--- config.mk ---
export PLATFORM = ihp-sg13g2
export DESIGN_NAME = alu_ctrl_encoder
export DESIGN_NICKNAME = d
export VERILOG_FILES = /design/src/rtl/alu_ctrl_pkg.sv /design/src/rtl/alu_ctrl_op_map.sv /design/src/rtl/alu_ctrl_encoder.sv
export SDC_FILE = /design/constraint.sdc
export NUM_CORES = 1
export LEC_CHECK = 0
export ABC_AREA = 1
export ABC_CLOCK_PERIOD_IN_PS = 1650
export BUFFER_PORTS_ARGS = -buffer_cell sg13g2_buf_2
export CORE_AREA = 25 25 88 91
export CTS_BUF_LIST = sg13g2_buf_2
export DETAILED_ROUTE_END_ITERATION = 7
export DIE_AREA = 0 0 113 116
export PLACE_DENSITY = 0.5
export SYNTH_ARGS = -nofsm -noshare
export SYNTH_HDL_FRONTEND = slang
export SYNTH_SLANG_ARGS = --single-unit
--- constraint.sdc ---
create_clock -name clk -period 1.65 [get_ports clk]
set_clock_uncertainty 0.1 [all_clocks]
set_input_delay 0.33 -clock clk [delete_from_list [all_inputs] [get_ports clk]]
set_output_delay 0.33 -clock clk [all_outputs]
set_load 0.05 [all_outputs]
--- src/rtl/alu_ctrl_pkg.sv ---
// Shared types for the ALU control encoder: op codes, FSM states and the
// bundle of decoder control lines.
package alu_ctrl_pkg;

  typedef enum logic [1:0] {
    OpNormal = 2'd0,
    OpMov    = 2'd1,
    OpInc    = 2'd2,
    OpDec    = 2'd3
  } op_e;

  typedef enum logic [1:0] {
    StIdle  = 2'd0,
    StSetup = 2'd1,
    StIssue = 2'd2,
    StDone  = 2'd3
  } state_e;

  typedef struct packed {
    logic mov_n;
    logic inc_dec_n;
    logic dec_n;
  } sel_t;

  typedef struct packed {
    logic ctrl1;
    logic internal_mov_n;
    logic address_mode_n;
    logic internal_inc_dec_n;
    logic internal_dec_n;
  } ctrl_t;

  localparam sel_t SEL_IDLE = '{mov_n: 1'b1, inc_dec_n: 1'b1, dec_n: 1'b1};

  localparam ctrl_t CTRL_IDLE = '{
    ctrl1:              1'b0,
    internal_mov_n:     1'b1,
    address_mode_n:     1'b1,
    internal_inc_dec_n: 1'b1,
    internal_dec_n:     1'b1
  };

  function automatic sel_t op_sel(input op_e op);
    sel_t sel;
    sel = SEL_IDLE;
    unique case (op)
      OpNormal: sel = SEL_IDLE;
      OpMov:    sel = '{mov_n: 1'b0, inc_dec_n: 1'b1, dec_n: 1'b1};
      OpInc:    sel = '{mov_n: 1'b0, inc_dec_n: 1'b0, dec_n: 1'b1};
      OpDec:    sel = '{mov_n: 1'b0, inc_dec_n: 1'b0, dec_n: 1'b0};
    endcase
    return sel;
  endfunction

endpackage

--- src/rtl/alu_ctrl_op_map.sv ---
// Combinational map from a raw 3-bit op code to the active-low internal
// select triple; codes 4-7 are flagged illegal and encoded as NORMAL.
module alu_ctrl_op_map
  import alu_ctrl_pkg::*;
(
  input  logic [2:0] i_op,
  output sel_t       o_sel,
  output logic       o_illegal
);

  op_e w_op;

  always_comb begin
    o_illegal = i_op[2];
    w_op      = i_op[2] ? OpNormal : op_e'(i_op[1:0]);
    o_sel     = op_sel(w_op);
  end

endmodule

--- src/rtl/alu_ctrl_encoder.sv ---
// Sequences one internal-operation request through SETUP/ISSUE/DONE, holding
// the ALU control decoder inputs stable for req_len+1 ISSUE cycles.
module alu_ctrl_encoder
  import alu_ctrl_pkg::*;
#(
  parameter int unsigned LEN_W = 4
) (
  input  logic             clk,
  input  logic             rst_n,
  input  logic             req_valid,
  output logic             req_ready,
  input  logic [2:0]       req_op,
  input  logic             req_addr_mode,
  input  logic             req_ctrl1,
  input  logic [LEN_W-1:0] req_len,
  input  logic             abort,
  output logic             ctrl1,
  output logic             internal_mov_n,
  output logic             address_mode_n,
  output logic             internal_inc_dec_n,
  output logic             internal_dec_n,
  output logic             busy,
  output logic             done,
  output logic             err
);

  state_e           r_state;
  state_e           w_state_d;
  sel_t             r_sel;
  logic             r_addr_mode;
  logic             r_ctrl1;
  logic [LEN_W-1:0] r_cnt;
  logic             r_err;

  sel_t             w_sel;
  logic             w_illegal;
  logic             w_accept;
  ctrl_t            w_ctrl;

  alu_ctrl_op_map u_op_map (
    .i_op      (req_op),
    .o_sel     (w_sel),
    .o_illegal (w_illegal)
  );

  assign req_ready = rst_n && (r_state == StIdle);
  assign w_accept  = req_valid && req_ready;

  always_ff @(posedge clk) begin
    if (!rst_n) begin
      r_state     <= StIdle;
      r_sel       <= SEL_IDLE;
      r_addr_mode <= 1'b0;
      r_ctrl1     <= 1'b0;
      r_cnt       <= '0;
      r_err       <= 1'b0;
    end else begin
      r_state <= w_state_d;
      r_err   <= w_accept && w_illegal;
      if (w_accept) begin
        r_sel       <= w_sel;
        r_addr_mode <= req_addr_mode;
        r_ctrl1     <= req_ctrl1;
        r_cnt       <= req_len;
      end else if (r_state == StIssue && r_cnt != '0) begin
        // Exit test on zero happens first, so the counter never wraps.
        r_cnt <= r_cnt - LEN_W'(1);
      end
    end
  end

  always_comb begin
    w_state_d = r_state;
    unique case (r_state)
      StIdle:  if (w_accept) w_state_d = StSetup;
      StSetup: w_state_d = abort ? StIdle : StIssue;
      StIssue: begin
        if (abort)            w_state_d = StIdle;
        else if (r_cnt == '0) w_state_d = StDone;
      end
      StDone:  w_state_d = StIdle;
    endcase
  end

  always_comb begin
    w_ctrl = CTRL_IDLE;
    unique case (r_state)
      StIdle: w_ctrl = CTRL_IDLE;
      StSetup, StDone: begin
        w_ctrl.ctrl1          = r_ctrl1;
        w_ctrl.address_mode_n = ~r_addr_mode;
      end
      StIssue: begin
        w_ctrl.ctrl1              = r_ctrl1;
        w_ctrl.address_mode_n     = ~r_addr_mode;
        w_ctrl.internal_mov_n     = r_sel.mov_n;
        w_ctrl.internal_inc_dec_n = r_sel.inc_dec_n;
        w_ctrl.internal_dec_n     = r_sel.dec_n;
      end
    endcase
  end

  assign ctrl1              = w_ctrl.ctrl1;
  assign internal_mov_n     = w_ctrl.internal_mov_n;
  assign address_mode_n     = w_ctrl.address_mode_n;
  assign internal_inc_dec_n = w_ctrl.internal_inc_dec_n;
  assign internal_dec_n     = w_ctrl.internal_dec_n;
  assign busy               = (r_state != StIdle);
  assign done               = (r_state == StDone);
  assign err                = r_err;

endmodule

== After elaboration in Yosys (flattened, before gate mapping) ==
Cells that the tools add are included.
Widths: inputs -> output; s select.
Storage, ports and cells
  bits in registers: 12
  input bits: 13
  output and inout bits: 9
  logic and storage cells: 43
Operators by class
  add/subtract/negate cells: 1
  eq/ne operators: 8
  multiplexer cells: 13
  bitwise gates (word level): 1
  reductions and logical operators: 12
Operator list (count)
  $mux 2: 6
  $pmux 3 s4: 1
  $eq 2x2->1 const B: 4
  $mux 4: 2
  $pmux 2 s4: 1
  $eq 2x1->1 const B: 2
  $logic_and 1x1->1: 4
  $logic_not 2->1: 2
  $logic_not 4->1: 1
  $pmux 1 s2: 2
  $reduce_bool 2->1: 2
  $reduce_bool 4->1: 1
  $sub 4x1->4 const B: 1
  $ne 3x2->1 const B: 1
  $reduce_or 3->1: 1
  $ne 2x2->1 const B: 1
  $reduce_and 2->1: 1
  $mux 1: 1
  $not 1->1: 1

== Logic depth before layout (Yosys ltp) ==
Gate-level depths: netlist of the first run.
  depth after elaboration: 5
  gate-level depth with buffers: 7
  gate-level depth less buffers: 7

== Hierarchy ==
Synthesis of the first run repeated with hierarchy kept, for this count alone.
Second synthesis, totals
  cells, all modules: 93
  area total of the unflattened synthesis: 1270.1 um^2
By module, submodules not included
  alu_ctrl_encoder: instances 1, cells an instance 88, area each 1226.5 um^2, seq. area each 587.9 um^2
  alu_ctrl_op_map: instances 1, cells an instance 5, area each 43.5 um^2, seq. area each 0.0 um^2

== Worst setup path after synthesis of the first run ==
No wires, ideal clock.
  kind: register -> output
  start point: register r_state[1]
  end point: output req_ready
  data arrival time: 935 ps
  data required time: 1220 ps
  slack: 285 ps
  stages on the path, launching flop included: 4
  path buffers: 0
  cell sequence: dfrbpq_1 -> inv_1 -> nand2_1 -> nor2_1
Between the ends
  longest elaborated chain between the ends: 2
RTL lines
  start, declared: line alu_ctrl_encoder.sv:27  | state_e r_state;
  start signal, assigned: line alu_ctrl_encoder.sv:51  | r_state <= StIdle;
  start signal, assigned: line alu_ctrl_encoder.sv:58  | r_state <= w_state_d;
  $logic_not 2->1: line alu_ctrl_encoder.sv:46  | assign req_ready = rst_n && (r_state == StIdle);
  $logic_and 1x1->1: line alu_ctrl_encoder.sv:46
  end, declared: line alu_ctrl_encoder.sv:11  | output logic req_ready,
No other way between the ends.

== Worst setup path in the final report of the first run ==
  start point: register r_state[1]
  end point: output internal_inc_dec_n
Between the ends
  longest elaborated chain between the ends: 2
RTL lines
  $eq 2x2->1: line alu_ctrl_encoder.sv:87  | unique case (r_state)
  $mux 2: line alu_ctrl_encoder.sv:87
  end, declared: line alu_ctrl_encoder.sv:20  | output logic internal_inc_dec_n,
No other way between the ends.

==> results.yml, run 1 <==
critical_path:
  worstPathRequired_ns: 1.22
  crit_arrival_ns: 0.93
  slowest_delay_ns: 0.22
  reg2reg_slack_ns: 0.44
  crit_fanout: 5
  criticalPathCategory: "reg -> out"
  critPathSlowestCell: "dfrbpq_1"
  worst_setup_path_start_kind: "flop"
  end_kind: "output pin"
  path_cells: "inv_1 > nor2_1 > nand2b_1 > buf_2"
pwr:
  total_power_uw: 618
  p_seq_frac: 0.678
  p_comb_frac: 0.169
  p_leak_nw: 157
  power_density_mw_per_mm2: 397
  p_sw_uw: 127
  clock_power_share: 0.153
  max-vdd-ir-drop_v: 0.00163
  p_int_uw: 491
  sw_frac_of_total: 0.205
drt:
  vias_per_cell: 4.66
  detail_route.first_pass.iterations: 4
  drc: 0
  antenna_left: 0
  wl_um: 2450
  vias: 606
  wl_per_cell_um: 18.9
  drtIter0Drc: 29
timing:
  relSlewSlack: 0.882
  tns_ns: 0
  tightest_slew_ns: 0.296
  hold_violations: 0
  grt_setup_unrepaired: "no"
  whs_ns: 0.194
  min_period_over_period: 0.822
  period_minus_slack_ns: 1.36
  finalSetupViolCount: 0
  fmax_mhz: 737
  drv_fanout: 0
  drv_slew: 0
clock_tree:
  h-tree-depth: 1
  cts_setup_buffers: 0
  clk_latency_ns: 0.17
  cts_buffers: 3
  cts_resized: 0
  cts_tree: "done"
  cts.path.max_buffers: 2
  clk_pin_slew_ns: 0.07
  cts_sinks: 12
  root_buffer: "buf_2"
  hold_buffers: 0
logic_synthesis:
  syn_inst: 94
  synth_cell_types: 22
  yosys_warnings: 1
  synth.avg_cell_area_um2: 13.6
  netlist_top_cells_area: "dfrbpq_1, nand2_1, nor2_1"
  synth_top_area_share: 0.460
  ys_seq_area_frac: 0.460
  yosys_register_bits: 12
  yosys.area.top_type: "dfrbpq_1"
  synth_area_mm2: 0.00128
global_route:
  top_usage_layer: "Metal2"
  use_metal4: 0
  antenna_found_initial: 0
  grt_pass1_vias: 633
  grtUsagemetal3: 0.0465
  metal2_usage: 0.0643
  grt_overflow: 0
  grt_max_degree: 9
  grt_pass1_wl_um: 3820
  grtUsageTotal: 0.0273
run_status:
  status: "finished clean"
final_layout:
  num-nets-final: 145
  final_util: 0.388
  drive_gt1_frac: 0.231
  antenna_cells: 0
  syn2layout_area_growth_pct: 21.9
place:
  dp_hpwl_um: 2090
  gp_congestion: 0.502
  port-buffer-count: 21
die:
  fp.coreArea_mm2: 0.00401
  io_pins: 22
  die_y_um: 116
  nWellTaps: 0
  die-area_mm2: 0.0131
  core.rowCount: 17
  start_util: 0.319
  fp.dieW_um: 113
job:
  drv_cap: 0
min_path:
  hold_class: "reg -> reg"
[power by group through the flow]
stage	Sequential, mW	Clock [mW]	Combinational, mW
floorplan	0.426	0	0.0784
global placement	0.426	0	0.106
detailed placement	0.427	0	0.105
CTS	0.419	0.100	0.105
global route	0.420	0.109	0.118
finish	0.419	0.0943	0.104
[cell usage in the layout (no fill, tap or decap)]
master and count:
nor4_1 1, inv_1 13, o21ai_1 7, nor2b_1 2
dfrbpq_1 12, nand2b_2 1, nand2_2 2, xnor2_1 1
nand3_1 4, nand3b_1 1, nor2_1 14, a21oi_1 6
nand2b_1 4, nor2_2 2, nand2_1 17, tiehi 12
inv_2 1, buf_1 4, a21o_1 1, xor2_1 1
buf_2 24
[stage by stage]
stage,instances,setup WS (ns),area (um2)
6_report,130,0.293,1560
4_1_cts,130,0.259,1560
3_5_place_dp,127,0.298,1530
3_3_place_gp,127,0.372,1530
5_1_grt,130,0.163,1560
2_1_floorplan,105,0.285,1360
[per-layer routing]
layer   wire (um)  up-vias
Metal1          -      357
Metal2       1310      244
Metal3       1120        5
Metal4         29        0
Metal5          0        -
[cells in the mapped netlist, drive strengths merged]
cell / number
inv: 14
xor2: 1
nand2: 19
nor2b: 2
buf: 3
a21oi: 6
xnor2: 1
nand3: 4
a21o: 1
nor4: 1
tiehi: 1
dfrbpq: 12
nor2: 16
nand2b: 5
o21ai: 7
nand3b: 1
[layout make-up]
type | instances | area (um2)
fillers | 276 | 2450
inverters | 14 | 78.0
multi-input cells | 64 | 557
clock buffers | 3 | 27.2
tie cells | 12 | 87.1
flip-flops and latches | 12 | 588
repair buffers | 25 | 220
[sequential cells by signal, summed over array words and instances, names as in the netlist]
register / flops
r_sel: 3
err: 1
r_state: 2
r_addr_mode: 1
r_cnt: 4
r_ctrl1: 1
[worst max-delay path, delay by kind of cell, from the launching register on]
kind                   cells  cell delay (ns)
AND/OR/NAND/NOR            2             0.32
buffers and inverters      2             0.20
flip-flops                 1             0.22
[kinds of logic after synthesis]
logic type / after synthesis / share of synthesized area
AND/OR/NAND/NOR: 48 / 0.311
buffers and inverters: 17 / 0.0980
AO/OA/AOI/OAI: 14 / 0.102
flip-flops: 12 / 0.460
XOR/XNOR: 2 / 0.0227
other: 1 / 0.00568
[final timing paths]
path	start	to	depth (start not counted)
max	r_state[1]	internal_inc_dec_n	4
min	r_addr_mode	r_addr_mode	2
max reg2reg	r_state[1]	r_cnt[1]	7
min reg2reg	r_addr_mode	r_addr_mode	2
Note: power is estimated with default switching activity, not from simulation.
==> run 2, diff against run 1 <==
- ABC_CLOCK_PERIOD_IN_PS: 1650 -> 1200
- PLACE_DENSITY: 0.5 -> 0.52
- clock period: 1.65 -> 1.2 ns (I/O delays scaled with it)
==> run 2 against run 1 <==
Against the previous run: die area unchanged; clock-buffer cell count unchanged; register-to-register slack got worse by 0.29 ns; global-route usage decreased by 0.17 points; combinational power increased by 41%; critical path depth unchanged; hold slack got worse by 0.074 ns; sequential cell count unchanged; core utilization increased by 0.95 points; largest power group unchanged.
==> results.yml, run 2 (synthesis gave the netlist of run 1 again) <==
run_status:
  status: "finished clean"
final_layout:
  antenna_cells: 0
  final_util: 0.398
  final_area_mm2: 0.00159
  num-nets-final: 148
  reg.largest.list: "r_cnt x4, r_sel x3, r_state x2"
  largest_register: "r_cnt"
  largest_reg_flops: 4
  layout_commonest_cell: "buf_2"
  layout_common_cells: "buf_2, nand2_1, inv_1"
  drive_gt1_frac: 0.256
  syn2layout_area_growth_pct: 24.9
timing:
  setup_ws_ns: 0.0872
  drv_slew: 0
  fmax_mhz: 899
  finalSetupViolCount: 0
  whs_ns: 0.121
  period_minus_slack_ns: 1.11
  min_period_over_period: 0.927
  tightest_slew_ns: 0.122
  tns_ns: 0
  relSlewSlack: 0.951
  hold_violations: 0
  drv_fanout: 0
  grt_setup_unrepaired: "no"
global_route:
  grtUsageTotal: 0.0256
  grt_max_degree: 9
  grt_pass1_vias: 639
  grt_pass1_wl_um: 3650
  grt_overflow: 0
  antenna_found_initial: 0
job:
  drv_cap: 0
die:
  start_util: 0.319
  core.rowCount: 17
  die_y_um: 116
  die-area_mm2: 0.0131
  fp.coreArea_mm2: 0.00401
  fp.dieW_um: 113
  nWellTaps: 0
  io_pins: 22
drt:
  vias: 637
  vias_per_cell: 4.79
  detail_route.first_pass.iterations: 4
  route.metal4.wl_um: 0
  metal2_length_um: 1190
  wl_per_cell_um: 17.8
  highest_layer: "Metal3"
  dr_wl_metal3_um: 1180
  drtIter0Drc: 20
  wl_um: 2370
  drc: 0
  antenna_left: 0
critical_path:
  reg2reg_from: "r_state[0]"
  reg2reg_slack_ns: 0.15
  crit_fanout: 5
  criticalPathCategory: "reg -> out"
  worstSetupStartpoint: "r_state[1]"
  end_kind: "output pin"
  worst_setup_path_start_kind: "flop"
  crit_arrival_ns: 0.77
  reg2reg_to: "r_cnt[3]"
  worst_r2r_path_depth: 8
  crit_end: "internal_dec_n"
  worstPathRequired_ns: 0.86
pwr:
  max-vdd-ir-drop_v: 0.00231
  power_density_mw_per_mm2: 533
  p_leak_nw: 155
min_path:
  hold_path_depth: 2
  hold_class: "in -> reg"
clock_tree:
  hold_buffers: 0
  cts_sinks: 12
  clk_pin_slew_ns: 0.06
  h-tree-depth: 1
  clk_latency_ns: 0.16
  cts_buffers: 3
  cts.path.max_buffers: 2
  cts_tree: "done"
  root_buffer: "buf_2"
place:
  postPlaceCellArea_mm2: 0.00154
  port-buffer-count: 21
  gp_congestion: 0.510
  dp_hpwl_um: 2030
  pre_cts_slack_ns: 0.106
-- run 2: cell types whose count changed in the layout (fill, tap and decap cells not counted) --
cell / delta
buf_2: +1
nor2_2: +2
buf_1: +1
buf_4: +1
nor2_1: -2
-- run 2: repair_timing --
| item | 4_1_cts | 5_1_grt |
|---|---|---|
| pin swaps | 0 | 1 |
| setup buffers | 0 | 2 |
| gates resized for setup | 1 | 1 |
| endpoints found under the setup margin | 3 | 3 |
| gates cloned | 0 | 0 |
-- run 2: how the worst min path moves through the flow --
stage | from | to | slack, ns
after global routing | abort | r_state[1] | 0.11
after floorplan | r_addr_mode | r_addr_mode | 0.17
after detailed placement | r_addr_mode | r_addr_mode | 0.18
after CTS | abort | r_state[1] | 0.11
final | abort | r_state[1] | 0.12
after global placement | r_addr_mode | r_addr_mode | 0.18
-- run 2: report_power, final --
part / switching, mW / total, mW / internal [mW]
Combinational: 0.0845 / 0.147 / 0.0627
Clock: 0.0764 / 0.127 / 0.0500
Sequential: 0.0114 / 0.576 / 0.565
Total: 0.172 / 0.850 / 0.678
-- run 2: per-layer routing --
metal,GRT usage,up-vias
Metal1,-,364
Metal2,0.0594,273
Metal3,0.0442,0
Metal4,0,0
Metal5,0,-
-- run 2: cell type report --
| class | instances | area, um2 |
|---|---|---|
| clock buffer | 3 | 27.2 |
| fill | 271 | 2410 |
| inverter | 14 | 78.0 |
| multi-input combinational | 64 | 564 |
| sequential | 12 | 588 |
| tie | 12 | 87.1 |
| timing repair buffer | 28 | 250 |
-- run 2: worst max-delay path: stages, from the launching register on --
cell and delay (ns):
dfrbpq_1 0.22, inv_1 0.06, nor2_2 0.11, nand2b_1 0.08
buf_2 0.14
-- run 2: stage by stage --
step	cells	total power, mW
finish	133	0.850
global route	133	0.888
CTS	131	0.858
detailed placement	128	0.732
global placement	128	0.734
floorplan	105	0.694
==> run 3, diff against run 2 <==
- CORE_AREA: 25 25 88 91 -> 18 18 81 84
- DIE_AREA: 0 0 113 116 -> 0 0 99 102
- PLACE_DENSITY: 0.52 -> 0.62
- SYNTH_HIERARCHICAL: not set -> 1
==> run 3 against run 2 <==
Against the previous run: hold slack got worse by 0.029 ns; global-route usage rose by 0.89 points; synthesized cell count fell by 1.1%; critical path depth did not move; sequential power rose by 1%; design area rose by 0.57%; sequential share of layout area fell by 0.095 points; first-iteration DRC count rose by 55%; synthesized area fell by 0.57%; final cell count fell by 0.75%; via count rose by 0.31%; clock power rose by 6%; largest power group unchanged.
==> results.yml, run 3 <==
run_status:
  status: "finished clean"
die:
  die-area_mm2: 0.0101
  fp.coreArea_mm2: 0.00401
  start_util: 0.317
  core.rowCount: 17
  die_y_um: 102
  io_pins: 22
  fp.dieW_um: 99
  nWellTaps: 0
final_layout:
  antenna_cells: 0
  drive_gt1_frac: 0.242
  layout_common_cells: "buf_2, nand2_1, inv_1, nor2_1, tiehi"
  largest_reg_flops: 4
  final_area_mm2: 0.00160
  reg.largest.list: "r_cnt x4, r_sel x3, r_state x2"
  largest_register: "r_cnt"
  num-nets-final: 147
  syn2layout_area_growth_pct: 26.3
  layout_commonest_cell: "buf_2"
clock_tree:
  cts_buffers: 3
  cts_sinks: 12
  cts.path.max_buffers: 2
  cts_tree: "done"
  hold_buffers: 0
  root_buffer: "buf_2"
  h-tree-depth: 1
  cts_setup_buffers: 0
  clk_pin_slew_ns: 0.08
  clk_latency_ns: 0.17
global_route:
  grt_pass1_wl_um: 3780
  grt_pass1_vias: 662
  grt_max_degree: 9
  grt_overflow: 0
  grtUsageTotal: 0.0345
  antenna_found_initial: 0
job:
  drv_cap: 0
logic_synthesis:
  yosys_register_bits: 12
  netlist_top_cells_area: "dfrbpq_1, nand2_1, nor2_1"
  synth_top_area_share: 0.463
  ys_seq_area_frac: 0.463
  synth.avg_cell_area_um2: 13.7
  synth_top_cells_by_count: "nand2_1, nor2_1, dfrbpq_1, inv_1, nand3_1"
  yosys_warnings: 4
  yosys.area.top_type: "dfrbpq_1"
  ys.flop_type: "dfrbpq_1"
  synth_area_mm2: 0.00127
  syn_inst: 93
  synth_cell_types: 22
min_path:
  hold_path_depth: 2
  hold_class: "in -> reg"
timing:
  fmax_mhz: 889
  grt_setup_unrepaired: "yes"
  min_period_over_period: 0.937
  drv_fanout: 0
  relSlewSlack: 0.928
  drv_slew: 0
  tightest_slew_ns: 0.181
  period_minus_slack_ns: 1.12
  setup_ws_ns: 0.0758
  finalSetupViolCount: 0
  hold_violations: 0
drt:
  drtIter0Drc: 31
  antenna_left: 0
  drc: 0
  detail_route.first_pass.iterations: 5
  dr_wl_metal3_um: 1030
  wl_um: 2300
  vias_per_cell: 4.84
  metal2_length_um: 1240
  vias: 639
  wl_per_cell_um: 17.4
  route.metal4.wl_um: 33
critical_path:
  critPathSlowestCell: "dfrbpq_1"
  criticalPathCategory: "reg -> out"
  slowest_delay_ns: 0.22
  cp_top_family: "flip-flops"
  cp.depth: 4
  worst_setup_path_start_kind: "flop"
  critPathBufInv: 2
  reg2reg_to: "r_cnt[2]"
  worst_r2r_path_depth: 7
  reg2reg_slack_ns: 0.14
  crit_fanout: 4
  worstPathRequired_ns: 0.86
  crit_arrival_ns: 0.78
  end_kind: "output pin"
  reg2reg_from: "r_cnt[1]"
  crit_end: "internal_inc_dec_n"
  path_cells: "inv_1 > nor2_2 > nand2b_1 > buf_2"
  worstSetupStartpoint: "r_state[1]"
pwr:
  p_int_uw: 696
  sw_frac_of_total: 0.227
  clock_power_share: 0.149
  p_leak_nw: 152
  total_power_uw: 900
  max-vdd-ir-drop_v: 0.00661
  p_seq_frac: 0.648
  power_density_mw_per_mm2: 561
  p_comb_frac: 0.203
  p_sw_uw: 204
place:
  postPlaceCellArea_mm2: 0.00156
  dp_hpwl_um: 1920
  pre_cts_slack_ns: 0.116
  gp_congestion: 0.520
  port-buffer-count: 21
## run 3: cell count changes in the layout (fill, tap and decap cells not counted), sizes merged
cell and change:
nand2 -5, nand3 +4, a21o -1, a21oi -1, a221oi +1, buf +1, inv -1, nor2 -1
nor2b +1, nor3 +1
## run 3: timing repair
item                                    CTS  global route
pin swaps                                 0             0
endpoints found under the setup margin    3             5
resized for setup                         1             4
## run 3: final cells by class
type	instances	area (um2)
multi-input cells	63	555
flip-flops and latches	12	590
clock buffers	3	27.2
repair buffers	29	269
fillers	282	2410
inverters	13	76.2
tie cells	12	87.1
## run 3: cells by family (layout without fill, tap and decap cells)
logic type             count (synthesis)  count (layout)  share of synthesized area
AO/OA/AOI/OAI                         13              13                     0.0971
XOR/XNOR                               2               2                     0.0229
buffers and inverters                 17              45                      0.103
flip-flops                            12              12                      0.463
other                                  1              12                    0.00571
AND/OR/NAND/NOR                       48              48                      0.309
## run 3: worst min-delay path by stage
| stage | slack [ns] | from | to |
|---|---|---|---|
| after floorplan | 0.17 | r_ctrl1 | r_ctrl1 |
| after global placement | 0.19 | r_addr_mode | r_addr_mode |
| after detailed placement | 0.20 | r_ctrl1 | r_ctrl1 |
| after CTS | 0.08 | abort | r_state[1] |
| after global routing | 0.06 | abort | r_state[1] |
| final | 0.09 | abort | r_state[1] |
## run 3: power groups by stage
stage	Clock, mW	Combinational [mW]	Sequential, mW
final	0.134	0.182	0.583
after global routing	0.157	0.205	0.584
after CTS	0.144	0.179	0.582
after detailed placement	0	0.177	0.593
after global placement	0	0.176	0.592
after floorplan	0	0.129	0.592
## run 3: per-stage QoR
step	TNS [ns]	util	std cells	hold slack (ns)
after global routing	-0.00380	0.400	132	0.0642
after detailed placement	0	0.388	129	0.196
after global placement	0	0.388	129	0.187
after floorplan	0	-	104	0.169
after CTS	0	0.396	132	0.0791
final	0	0.400	132	0.0912
## run 3: metal layers
layer   global-route usage  part of all wire  vias to the layer above
Metal1                   -                 -                      366
Metal2              0.0827              0.54                      267
Metal3              0.0576              0.45                        6
Metal4                   0             0.014                        0
Metal5                   0                 0                        -
